### config.mk
export PLATFORM = ihp-sg13g2
export DESIGN_NAME = spell_rambus_sram
export DESIGN_NICKNAME = d
export VERILOG_FILES = /design/src/rtl/spell_rambus_sram.sv
export SDC_FILE = /design/constraint.sdc
export NUM_CORES = 1
export LEC_CHECK = 0
export BUFFER_PORTS_ARGS = -buffer_cell sg13g2_buf_1
export CORE_MARGIN = 25
export CORE_UTILIZATION = 30
export DETAILED_ROUTE_END_ITERATION = 12
export PLACE_DENSITY = 0.59
export SYNTH_ARGS = -nofsm -noshare
export SYNTH_HDL_FRONTEND = slang
export SYNTH_SLANG_ARGS = --single-unit
### constraint.sdc
create_clock -name clock -period 1.4 [get_ports clock]
set_input_delay 0.07 -clock clock [delete_from_list [all_inputs] [get_ports clock]]
set_output_delay 0.07 -clock clock [all_outputs]
set_load 0.05 [all_outputs]
### src/rtl/spell_rambus_sram.sv
// rtl/spell_rambus_sram.sv - Wishbone classic slave bridging spell's rambus port to a 1-cycle-latency SRAM
// Optional out-of-range detection and sticky o_range_err port: define SPELL_RAMBUS_RANGE_ERR_EN.

module spell_rambus_sram #(
    parameter int ADDR_W = 10,
    parameter int DEPTH  = 512
) (
    input  logic                       clock,
    input  logic                       reset,
    input  logic                       i_wb_cyc,
    input  logic                       i_wb_stb,
    input  logic                       i_wb_we,
    input  logic [ADDR_W-1:0]          i_wb_addr,
    input  logic [3:0]                 i_wb_sel,
    input  logic [31:0]                i_wb_data,
    output logic [31:0]                o_wb_data,
    output logic                       o_wb_ack,
    output logic                       o_sram_ce_n,
    output logic [3:0]                 o_sram_we_n,
    output logic [$clog2(DEPTH)-1:0]   o_sram_addr,
    output logic [31:0]                o_sram_d,
    input  logic [31:0]                i_sram_q
`ifdef SPELL_RAMBUS_RANGE_ERR_EN
    ,
    output logic                       o_range_err
`endif
);

    localparam int AW = $clog2(DEPTH);

    typedef enum logic [1:0] {
        S_IDLE,
        S_ISSUE,
        S_WAIT,
        S_ACK
    } state_t;

    state_t          state, state_nx;
    logic            req;
    logic            addr_oor;
    logic            req_we, req_we_nx;
    logic            req_oor, req_oor_nx;
    logic            ack_nx;
    logic [31:0]     rdata_nx;
    logic            ce_n_nx;
    logic [3:0]      we_n_nx;
    logic [AW-1:0]   addr_nx;
    logic [31:0]     d_nx;

    assign req = i_wb_cyc & i_wb_stb;

`ifdef SPELL_RAMBUS_RANGE_ERR_EN
    localparam logic [ADDR_W:0] DEPTH_LIM = (ADDR_W+1)'(DEPTH);
    assign addr_oor = ({1'b0, i_wb_addr} >= DEPTH_LIM);
`else
    // Upper address bits are intentionally dropped: out-of-range words alias.
    logic unused_addr_hi;
    assign addr_oor       = 1'b0;
    assign unused_addr_hi = ^i_wb_addr[ADDR_W-1:AW];
`endif

    always_ff @(posedge clock or negedge reset) begin
        if (!reset) begin
            state       <= S_IDLE;
            o_wb_ack    <= 1'b0;
            o_wb_data   <= 32'h0;
            o_sram_ce_n <= 1'b1;
            o_sram_we_n <= 4'hF;
            o_sram_addr <= '0;
            o_sram_d    <= 32'h0;
            req_we      <= 1'b0;
            req_oor     <= 1'b0;
        end else begin
            state       <= state_nx;
            o_wb_ack    <= ack_nx;
            o_wb_data   <= rdata_nx;
            o_sram_ce_n <= ce_n_nx;
            o_sram_we_n <= we_n_nx;
            o_sram_addr <= addr_nx;
            o_sram_d    <= d_nx;
            req_we      <= req_we_nx;
            req_oor     <= req_oor_nx;
        end
    end

    always_comb begin
        state_nx   = state;
        ack_nx     = o_wb_ack;
        rdata_nx   = o_wb_data;
        ce_n_nx    = o_sram_ce_n;
        we_n_nx    = o_sram_we_n;
        addr_nx    = o_sram_addr;
        d_nx       = o_sram_d;
        req_we_nx  = req_we;
        req_oor_nx = req_oor;

        unique case (state)
            S_IDLE: begin
                if (req) begin
                    state_nx   = S_ISSUE;
                    addr_nx    = i_wb_addr[AW-1:0];
                    d_nx       = i_wb_data;
                    req_we_nx  = i_wb_we;
                    req_oor_nx = addr_oor;
                    // Out-of-range and empty-mask writes walk the FSM without touching the SRAM.
                    if (addr_oor || (i_wb_we && (i_wb_sel == 4'h0))) begin
                        ce_n_nx = 1'b1;
                        we_n_nx = 4'hF;
                    end else begin
                        ce_n_nx = 1'b0;
                        we_n_nx = i_wb_we ? ~i_wb_sel : 4'hF;
                    end
                end
            end
            S_ISSUE: begin
                ce_n_nx = 1'b1;
                we_n_nx = 4'hF;
                if (!i_wb_cyc) begin
                    state_nx = S_IDLE;
                end else if (req_we) begin
                    ack_nx   = 1'b1;
                    state_nx = S_ACK;
                end else begin
                    state_nx = S_WAIT;
                end
            end
            S_WAIT: begin
                if (!i_wb_cyc) begin
                    state_nx = S_IDLE;
                end else begin
                    rdata_nx = req_oor ? 32'h0 : i_sram_q;
                    ack_nx   = 1'b1;
                    state_nx = S_ACK;
                end
            end
            S_ACK: begin
                ack_nx   = 1'b0;
                state_nx = S_IDLE;
            end
            default: begin
                state_nx = S_IDLE;
            end
        endcase
    end

`ifdef SPELL_RAMBUS_RANGE_ERR_EN
    always_ff @(posedge clock or negedge reset) begin
        if (!reset) begin
            o_range_err <= 1'b0;
        end else if ((state == S_IDLE) && req && addr_oor) begin
            o_range_err <= 1'b1;
        end
    end
`endif

endmodule
==> qor.csv, run 1 <==
metric;value;unit
critical path's top delay family;buffers and inverters;
GRT Residual Overflow;0;
pre-CTS WS;0.273;ns
RSZ-0062 raised after global routing;false;
pwr dens;1050;nW/um^2
CP Launch Type;input pin;
detailed placement HPWL;10800;um
final worst setup slack;0.178;ns
worst-skew pair later-pin latency;0.29;ns
peak supply drop;11.9;mV
crit-path max cell delay;0.35;ns
Ant. Diodes;0;
area occupied by registers;4020;um^2
leading area contributor after synthesis;dfrbpq_1;
final total power;9.61;mW
drt total wl;14500;um
Die Footprint;36000;um^2
Gate Count Post-Synth;199;
# Taps;0;
Die Y;190;um
DR vias;2448;
share of post-route cells with drive strength above 1;0.0597;
number of global-route vias before repair;2847;
worst hold endpoint;req_we;
Reg-to-Reg End;o_wb_data[16];
post-synth top area share;0.686;
max-fanout violation count;1;
Starting Density;0.309;
DRT antenna net count;0;
R2R setup slack;0.25;ns
H-tree depth;4;
Least-Margin Pin Slew;0.251;ns
Synth Warn #;1;
Sink Count;82;
maximum capacitance violations;0;
min-delay src;i_wb_we;
Slew headroom;0.900;
Top FF cell, synth;dfrbpq_1;
post-CTS setup buffer count;0;
largest net degree at the start of global routing;17;
crit path time final;1.22;ns
DRT Pass-1 Iters;4;
post_cts resized;0;
Buf/Inv on CP;3;
sequential fraction of the synthesis area;0.686;
status;complete, but fails checks;
Vias/cell;5.04;
Slowest-stage cell, CP;dlygate4sd3_1;
multi-input logic area;1660;um^2
Hold Path Depth;2;
critical path, cell by cell;dlygate4sd3_1 > buf_1 > nor2b_1 > nand2_1 > buf_1 > mux2_1;
Final Max Slew Viols;0;
setup_tns;0;ns
IO buf count;160;
Synth cell types;19;
Placed Area;7150;um^2
failing checks;fanout limit;
Final nets;557;
drt initial violations;66;
Worst setup EP type;flip-flop;
TritonCTS buffer count;17;
Mapped Area;5860;um^2
worst setup path class;in -> reg;
CTS root buf;buf_8;
RD Place Congestion;0.576;
fillcell total;1026;
most frequent cells after synthesis;dfrbpq_1, mux2_1, inv_1, a21oi_1;
Die W;190;um
initial antenna violation count;0;
Setup Skew;0.00169;ns
DRC Markers;0;
cts hold-fix bufs;74;
CP Data Required Time;1.56;ns
TritonCTS clock tree;done;
per-cell routed wire length;29.9;um
# setup viols final;0;
GR Util All Layers;0.0545;
top post-synthesis cells by area;dfrbpq_1, mux2_1, buf_8;
Row Count;36;
Max FO, Critical Path;8;
Hold Crit Class;in -> reg;
IO Pins;162;
#FFs+latches synth;82;
Clock Tree Buf Depth;2;
Pleak;696;nW
cell with the most instances after synthesis;dfrbpq_1;
Final Cycle Share;0.873;
FF-to-FF path depth;4;
Final Hold Viols;0;
critical path data arrival time;1.39;ns
Net Count, Synth;282;
area of the core;18900;um^2
Area Growth Syn to Fin;56.8;%
Final Cell Area;9180;um^2
Mean Syn Cell Area;29.4;um^2
global-route wire length before repair;21300;um
Worst path most repeated cell;buf_1;
clk slew on worst S/H paths;0.03;ns
RR Startpoint;state[0];
FMAX;818;MHz
## cell type report
class | count | area share
flip-flops and latches | 82 | 0.438
repair buffers | 264 | 0.286
multi-input cells | 101 | 0.181
clock buffers | 17 | 0.0816
clock inverters | 14 | 0.00830
inverters | 8 | 0.00534
## layer usage
layer / wire length [um] / vias to the layer above / GRT usage / share of wire
Metal1: - / 1331 / - / -
Metal2: 7740 / 1113 / 0.132 / 0.53
Metal3: 6730 / 4 / 0.0903 / 0.46
Metal4: 37 / 0 / 0 / 0.0025
Metal5: 0 / - / 0 / 0
## worst max path at each step
stage / startpoint / to / slack [ns] / cells after the start
floorplan: state[0] / o_sram_addr[0] / 0.38 / 3
global placement: state[1] / o_sram_d[10] / 0.27 / 4
detailed placement: state[1] / o_sram_d[20] / 0.27 / 4
CTS: i_wb_cyc / o_wb_data[20] / 0.19 / 6
global route: i_wb_cyc / o_wb_data[16] / 0.08 / 6
finish: i_wb_cyc / o_wb_data[16] / 0.18 / 6
## stage by stage
step	utilization	hold slack (ns)	cells
2_1_floorplan	-	0.149	199
3_3_place_gp	0.377	0.258	379
3_5_place_dp	0.377	0.260	381
4_1_cts	0.485	0.0322	486
5_1_grt	0.485	0.0345	486
6_report	0.485	0.0507	486
## cell usage in the layout (no fill, tap or decap), types with 2 or more instances in the layout
cell type / synthesis / layout
buf_1: 0 / 181
dfrbpq_1: 82 / 82
mux2_1: 77 / 77
dlygate4sd3_1: 0 / 74
inv_1: 7 / 21
buf_16: 0 / 16
buf_2: 4 / 6
a21oi_1: 5 / 5
and3_1: 4 / 4
o21ai_1: 3 / 3
nand2_1: 2 / 2
nand3b_1: 2 / 2
buf_8: 4 / 2
buf_4: 0 / 2
## cells by family (layout without fill, tap and decap cells)
| logic type | after synthesis | in the layout | share of synthesized area |
|---|---|---|---|
| flops | 82 | 82 | 0.686 |
| mux | 78 | 78 | 0.242 |
| buf+inv | 16 | 303 | 0.0307 |
| simple gates | 14 | 14 | 0.0270 |
| compound gates | 9 | 9 | 0.0146 |
## power by group
group	internal [mW]	switching, mW
registers	4.23	0.258
logic	0.822	1.81
clock network	1.74	0.749
## sequential cells by signal, summed over array words and instances (netlist names)
signal	cells
o_sram_d	32
o_wb_data	32
o_sram_addr	9
o_sram_we_n	4
state	2
o_sram_ce_n	1
o_wb_ack	1
req_we	1
No activity file was read; power rests on OpenSTA's default activity.
==> inputs of run 2 (changes only) <==
--- a/config.mk
+++ b/config.mk
@@ -5,11 +5,13 @@
 export SDC_FILE = /design/constraint.sdc
 export NUM_CORES = 1
 export LEC_CHECK = 0
+export ABC_AREA = 1
 export BUFFER_PORTS_ARGS = -buffer_cell sg13g2_buf_1
 export CORE_MARGIN = 25
 export CORE_UTILIZATION = 30
 export DETAILED_ROUTE_END_ITERATION = 12
-export PLACE_DENSITY = 0.59
+export MAX_ROUTING_LAYER = Metal4
+export PLACE_DENSITY = 0.58
 export SYNTH_ARGS = -nofsm -noshare
 export SYNTH_HDL_FRONTEND = slang
 export SYNTH_SLANG_ARGS = --single-unit
==> qor.csv, run 2 <==
metric;value;unit
Final Hold Viols;0;
RD Place Congestion;0.692;
Worst setup EP type;flip-flop;
hold_ws;0.0294;ns
H-tree depth;4;
Area Growth Syn to Fin;55.3;%
Top FF cell, synth;dfrbpq_1;
#FFs+latches synth;82;
Clock Tree Buf Depth;2;
most common cell after layout, fill and taps aside;buf_1;
Ant. Diodes;0;
Row Count;37;
Int Pwr;7.16;mW
Max FO, Critical Path;8;
XOR/XNOR Fraction of Synth Area;0;
Worst path most repeated cell;buf_1;
max-fanout violation count;1;
IO buf count;160;
final total power;10.8;mW
largest net degree at the start of global routing;17;
Psw;3.66;mW
critical path data arrival time;1.28;ns
crit path time final;1.13;ns
CP Launch Type;input pin;
Synth cell types;14;
sequential fraction of the synthesis area;0.651;
share of post-route cells with drive strength above 1;0.0389;
Least-Margin Pin Slew;0.286;ns
setup_tns;0;ns
Setup Skew;0.00437;ns
initial antenna violation count;0;
post-synth top area share;0.651;
crit-path max cell delay;0.36;ns
Die Y;193;um
peak supply drop;14.1;mV
DR vias;3188;
drt initial violations;159;
per-cell routed wire length;23.9;um
net switching fraction of the power;0.338;
TritonCTS buffer count;17;
RSZ-0062 raised after global routing;false;
Final Max Slew Viols;0;
IO Pins;162;
failing checks;fanout limit;
DRT antenna net count;0;
cell with the most instances after synthesis;nand2_1;
DRT Pass-1 Iters;4;
Hold Crit Class;in -> reg;
critical path, cell by cell;dlygate4sd3_1 > buf_1 > nand3_1 > buf_1 > buf_1 > o21ai_1;
Placed Area;7560;um^2
top post-synthesis cells by area;dfrbpq_1, o21ai_1, nand2_1;
GR Util All Layers;0.0794;
status;complete, but fails checks;
number of global-route vias before repair;3358;
clk slew on worst S/H paths;0.03;ns
Slowest-stage cell, CP;dlygate4sd3_1;
pwr dens;1130;nW/um^2
GRT Residual Overflow;0;
global-route wire length before repair;23700;um
CTS root buf;buf_8;
Vias/cell;4.77;
drt total wl;15900;um
FMAX;885;MHz
maximum capacitance violations;0;
fillcell total;1163;
combinational power share;0.310;
sequential share of power;0.459;
Pleak;720;nW
Final Cell Area;9590;um^2
commonest non-fill, non-tap cells in the layout;buf_1, inv_1, nand2_1;
simple-gate portion of the synthesized area;0.136;
Clock Power Share;0.232;
Final Cycle Share;0.807;
Die W;193;um
Starting Density;0.310;
most frequent cells after synthesis;nand2_1, inv_1, dfrbpq_1, o21ai_1, nand3_1;
Die Footprint;37400;um^2
mux share of post-synthesis cell area;0;
Mean Syn Cell Area;16.6;um^2
Largest regs;o_sram_d x32, o_wb_data x32, o_sram_addr x9;
largest family of logic cells by synthesized area;simple AND/OR/NAND/NOR gates;
post_cts resized;0;
TritonCTS clock tree;done;
Slew headroom;0.886;
leading area contributor after synthesis;dfrbpq_1;
Final nets;739;
CP Data Required Time;1.55;ns
Sink Count;82;
area of the core;19900;um^2
Synth Warn #;1;
# Taps;0;
Gate Count Post-Synth;372;
detailed placement HPWL;12300;um
worst-skew pair later-pin latency;0.29;ns
worst setup path class;in -> reg;
area fraction in compound gates after synthesis;0.109;
# setup viols final;0;
DRC Markers;0;
Net Count, Synth;455;
Mapped Area;6170;um^2
## run 2: area by class of cell
class / count / area (um^2) / share of cell area
clock buffer: 17 / 749 / 0.0781
inverter: 89 / 484 / 0.0505
multi-input combinational: 185 / 1510 / 0.158
clock inverter: 14 / 76.2 / 0.00795
sequential: 82 / 4020 / 0.419
timing repair buffer: 281 / 2750 / 0.287
## run 2: stage by stage
step	setup slack (ns)	util	cells
floorplan	0.651	-	372
global placement	0.276	0.379	563
detailed placement	0.230	0.379	563
CTS	0.219	0.481	668
global route	0.107	0.481	668
finish	0.270	0.481	668
## run 2: logic make-up (layout without fill, tap and decap cells)
kind of cell    Yosys count  in the layout
flops                    82             82
compound gates           74             74
buf+inv                 105            401
simple gates            111            111
## run 2: critical path: cells and delay by family
kind / cells / cell delay (ns)
AND/OR/NAND/NOR: 1 / 0.27
AO/OA/AOI/OAI: 1 / 0.11
buffers and inverters: 4 / 0.83
## run 2: timing repair
| action | in CTS | in global routing |
|---|---|---|
| hold buffers | 74 | 0 |
| endpoints found under the hold margin | 74 | 0 |
| setup endpoints to repair | 0 | 0 |
| setup buffers | 0 | 0 |
## run 2: final timing paths
path                            cells after the start         start        endpoint  slack [ns]
worst max-delay path                                6      i_wb_cyc   o_wb_data[12]        0.27
worst min-delay path                                5   i_wb_sel[3]  o_sram_we_n[3]        0.03
worst max register to register                      5      state[0]   o_wb_data[12]        0.29
worst min register to register                      2  o_sram_d[19]    o_sram_d[19]        0.29
max in group asynchronous                           3         reset  o_sram_addr[6]        0.90
min in group asynchronous                           1         reset    o_sram_d[18]        0.08
## run 2: layer usage
metal   track usage  routed length, um  up-vias
Metal4            0                130        0
Metal3       0.0859               6660       29
Metal2        0.150               9160     1386
Metal1            -                  -     1773
Metal5            -                  0        -
## run 2: power groups by stage
stage | registers (mW) | clock network (mW) | logic (mW)
floorplan | 6.54 | 0 | 0.716
global placement | 4.96 | 0 | 3.23
detailed placement | 4.99 | 0 | 3.27
CTS | 4.97 | 2.57 | 3.40
global route | 5.05 | 2.66 | 3.59
finish | 4.96 | 2.51 | 3.35
==> inputs of run 3 (changes only) <==
--- a/config.mk
+++ b/config.mk
@@ -5,13 +5,13 @@
 export SDC_FILE = /design/constraint.sdc
 export NUM_CORES = 1
 export LEC_CHECK = 0
-export ABC_AREA = 1
+export ABC_AREA = 0
 export BUFFER_PORTS_ARGS = -buffer_cell sg13g2_buf_1
 export CORE_MARGIN = 25
 export CORE_UTILIZATION = 30
 export DETAILED_ROUTE_END_ITERATION = 12
 export MAX_ROUTING_LAYER = Metal4
-export PLACE_DENSITY = 0.58
+export PLACE_DENSITY = 0.61
 export SYNTH_ARGS = -nofsm -noshare
 export SYNTH_HDL_FRONTEND = slang
 export SYNTH_SLANG_ARGS = --single-unit
==> constraint.sdc (replaced) <==
create_clock -name clock -period 1 [get_ports clock]
set_input_delay 0.05 -clock clock [delete_from_list [all_inputs] [get_ports clock]]
set_output_delay 0.05 -clock clock [all_outputs]
set_load 0.05 [all_outputs]
==> qor.csv, run 3 (synthesized netlist as in run 1, its figures left out) <==
metric;value;unit
status;complete, but fails checks;
failing checks;fanout limit;
Ant. Diodes;0;
R2R setup slack;0.07;ns
Final nets;564;
Least-Margin Pin Slew;0.246;ns
Vias/cell;5.03;
fillcell total;1022;
per-cell routed wire length;31.1;um
H-tree depth;4;
peak supply drop;15.5;mV
GR Util All Layers;0.0809;
Final Max Slew Viols;0;
most common cell after layout, fill and taps aside;buf_1;
drt initial violations;110;
Pleak;684;nW
CP startpoint;state[1];
largest net degree at the start of global routing;17;
GRT Residual Overflow;0;
area of the core;18900;um^2
number of global-route vias before repair;2876;
DRC Markers;0;
Max FO, Critical Path;8;
FMAX;1070;MHz
initial antenna violation count;0;
final total power;13.6;mW
IO buf count;160;
Final Cycle Share;0.931;
Hold Crit Class;in -> reg;
detailed placement HPWL;11300;um
Final Hold Viols;0;
Sink Count;82;
CP Data Required Time;1.17;ns
global-route wire length before repair;22800;um
RSZ-0062 raised after global routing;false;
Starting Density;0.309;
IO Pins;162;
DR vias;2481;
Row Count;36;
maximum capacitance violations;0;
RR Startpoint;state[1];
Area Growth Syn to Fin;61.4;%
Clock Tree Buf Depth;2;
pwr dens;1440;nW/um^2
share of post-route cells with drive strength above 1;0.0892;
# Taps;0;
CTS root buf;buf_8;
RD Place Congestion;0.725;
clk slew on worst S/H paths;0.03;ns
FF-to-FF path depth;5;
Worst setup EP type;flip-flop;
critical path data arrival time;1.10;ns
worst-skew pair later-pin latency;0.29;ns
commonest non-fill, non-tap cells in the layout;buf_1, dfrbpq_1, mux2_1;
# setup viols final;0;
TritonCTS buffer count;17;
crit path time final;0.931;ns
CP Launch Type;flip-flop;
TritonCTS clock tree;done;
Setup crit end;o_sram_d[1];
Die Y;190;um
Largest regs;o_sram_d x32, o_wb_data x32, o_sram_addr x9;
max-fanout violation count;1;
Die Footprint;36000;um^2
Setup Skew;0.00475;ns
Reg-to-Reg End;o_sram_d[1];
Slew headroom;0.902;
DRT Pass-1 Iters;4;
drt total wl;15300;um
Final Util;0.499;
worst setup path class;reg -> reg;
DRT antenna net count;0;
Die W;190;um
run 3: changes by cell type in the layout (fill, tap and decap cells not counted), moves of 4 or more:
| cell | delta |
|---|---|
| and3_1 | +4 |
| nand2_1 | -88 |
| nand3_1 | -8 |
| mux2_1 | +77 |
| inv_1 | -82 |
| buf_1 | -27 |
| buf_4 | +6 |
| o21ai_1 | -71 |
| nor3_1 | -6 |
| a21oi_1 | +5 |
| buf_8 | +11 |
run 3: metrics by stage:
stage	TNS, ns	hold WS, ns	cell area, um^2	setup slack, ns	cells
global placement	0	0.235	7400	0.0133	387
detailed placement	-0.0114	0.235	7400	-0.00727	387
global route	0	0.0257	9450	0.0143	493
finish	0	0.0271	9450	0.0690	493
floorplan	0	0.129	5860	0.0127	199
CTS	-0.0356	0.00930	9430	-0.0126	492
run 3: layout make-up:
type,instances,area [um^2],share of cell area
sequential,82,4020,0.425
timing repair buffer,271,2900,0.307
inverter,8,49.0,0.00518
clock inverter,14,76.2,0.00806
clock buffer,17,749,0.0793
multi-input combinational,101,1660,0.176
run 3: how the worst min path moves through the flow:
stage | slack [ns] | depth (start not counted) | start | to
after detailed placement | 0.23 | 3 | i_wb_cyc | state[1]
after global placement | 0.24 | 3 | i_wb_cyc | state[1]
after CTS | 0.009 | 2 | i_wb_we | req_we
after global routing | 0.03 | 3 | i_wb_sel[0] | o_sram_we_n[0]
final | 0.03 | 2 | i_wb_we | req_we
after floorplan | 0.13 | 2 | i_wb_cyc | state[0]
run 3: routing by layer:
layer | global-route usage | wire length [um] | up-vias
Metal1 | - | - | 1352
Metal2 | 0.149 | 8520 | 1106
Metal3 | 0.0910 | 6680 | 23
Metal4 | 0 | 147 | 0
Metal5 | - | 0 | -
run 3: what timing repair did:
action                     4_1_cts  5_1_grt
setup buffers                    0        1
cloned                           0        0
pin swaps                        0        1
hold buffers                    74        0
setup endpoints to repair        6       31
hold endpoints to repair        75        0
gates resized for setup          0        1
run 3: worst max-delay path: stages (launching register included):
cell and delay [ns]:
dfrbpq_1 0.18, nor4_2 0.13, buf_2 0.12, buf_1 0.11
buf_8 0.10, mux2_1 0.17
run 3: where the power goes:
group	internal, mW	switching, mW
clock network	2.43	1.10
logic	1.21	2.53
registers	5.93	0.361
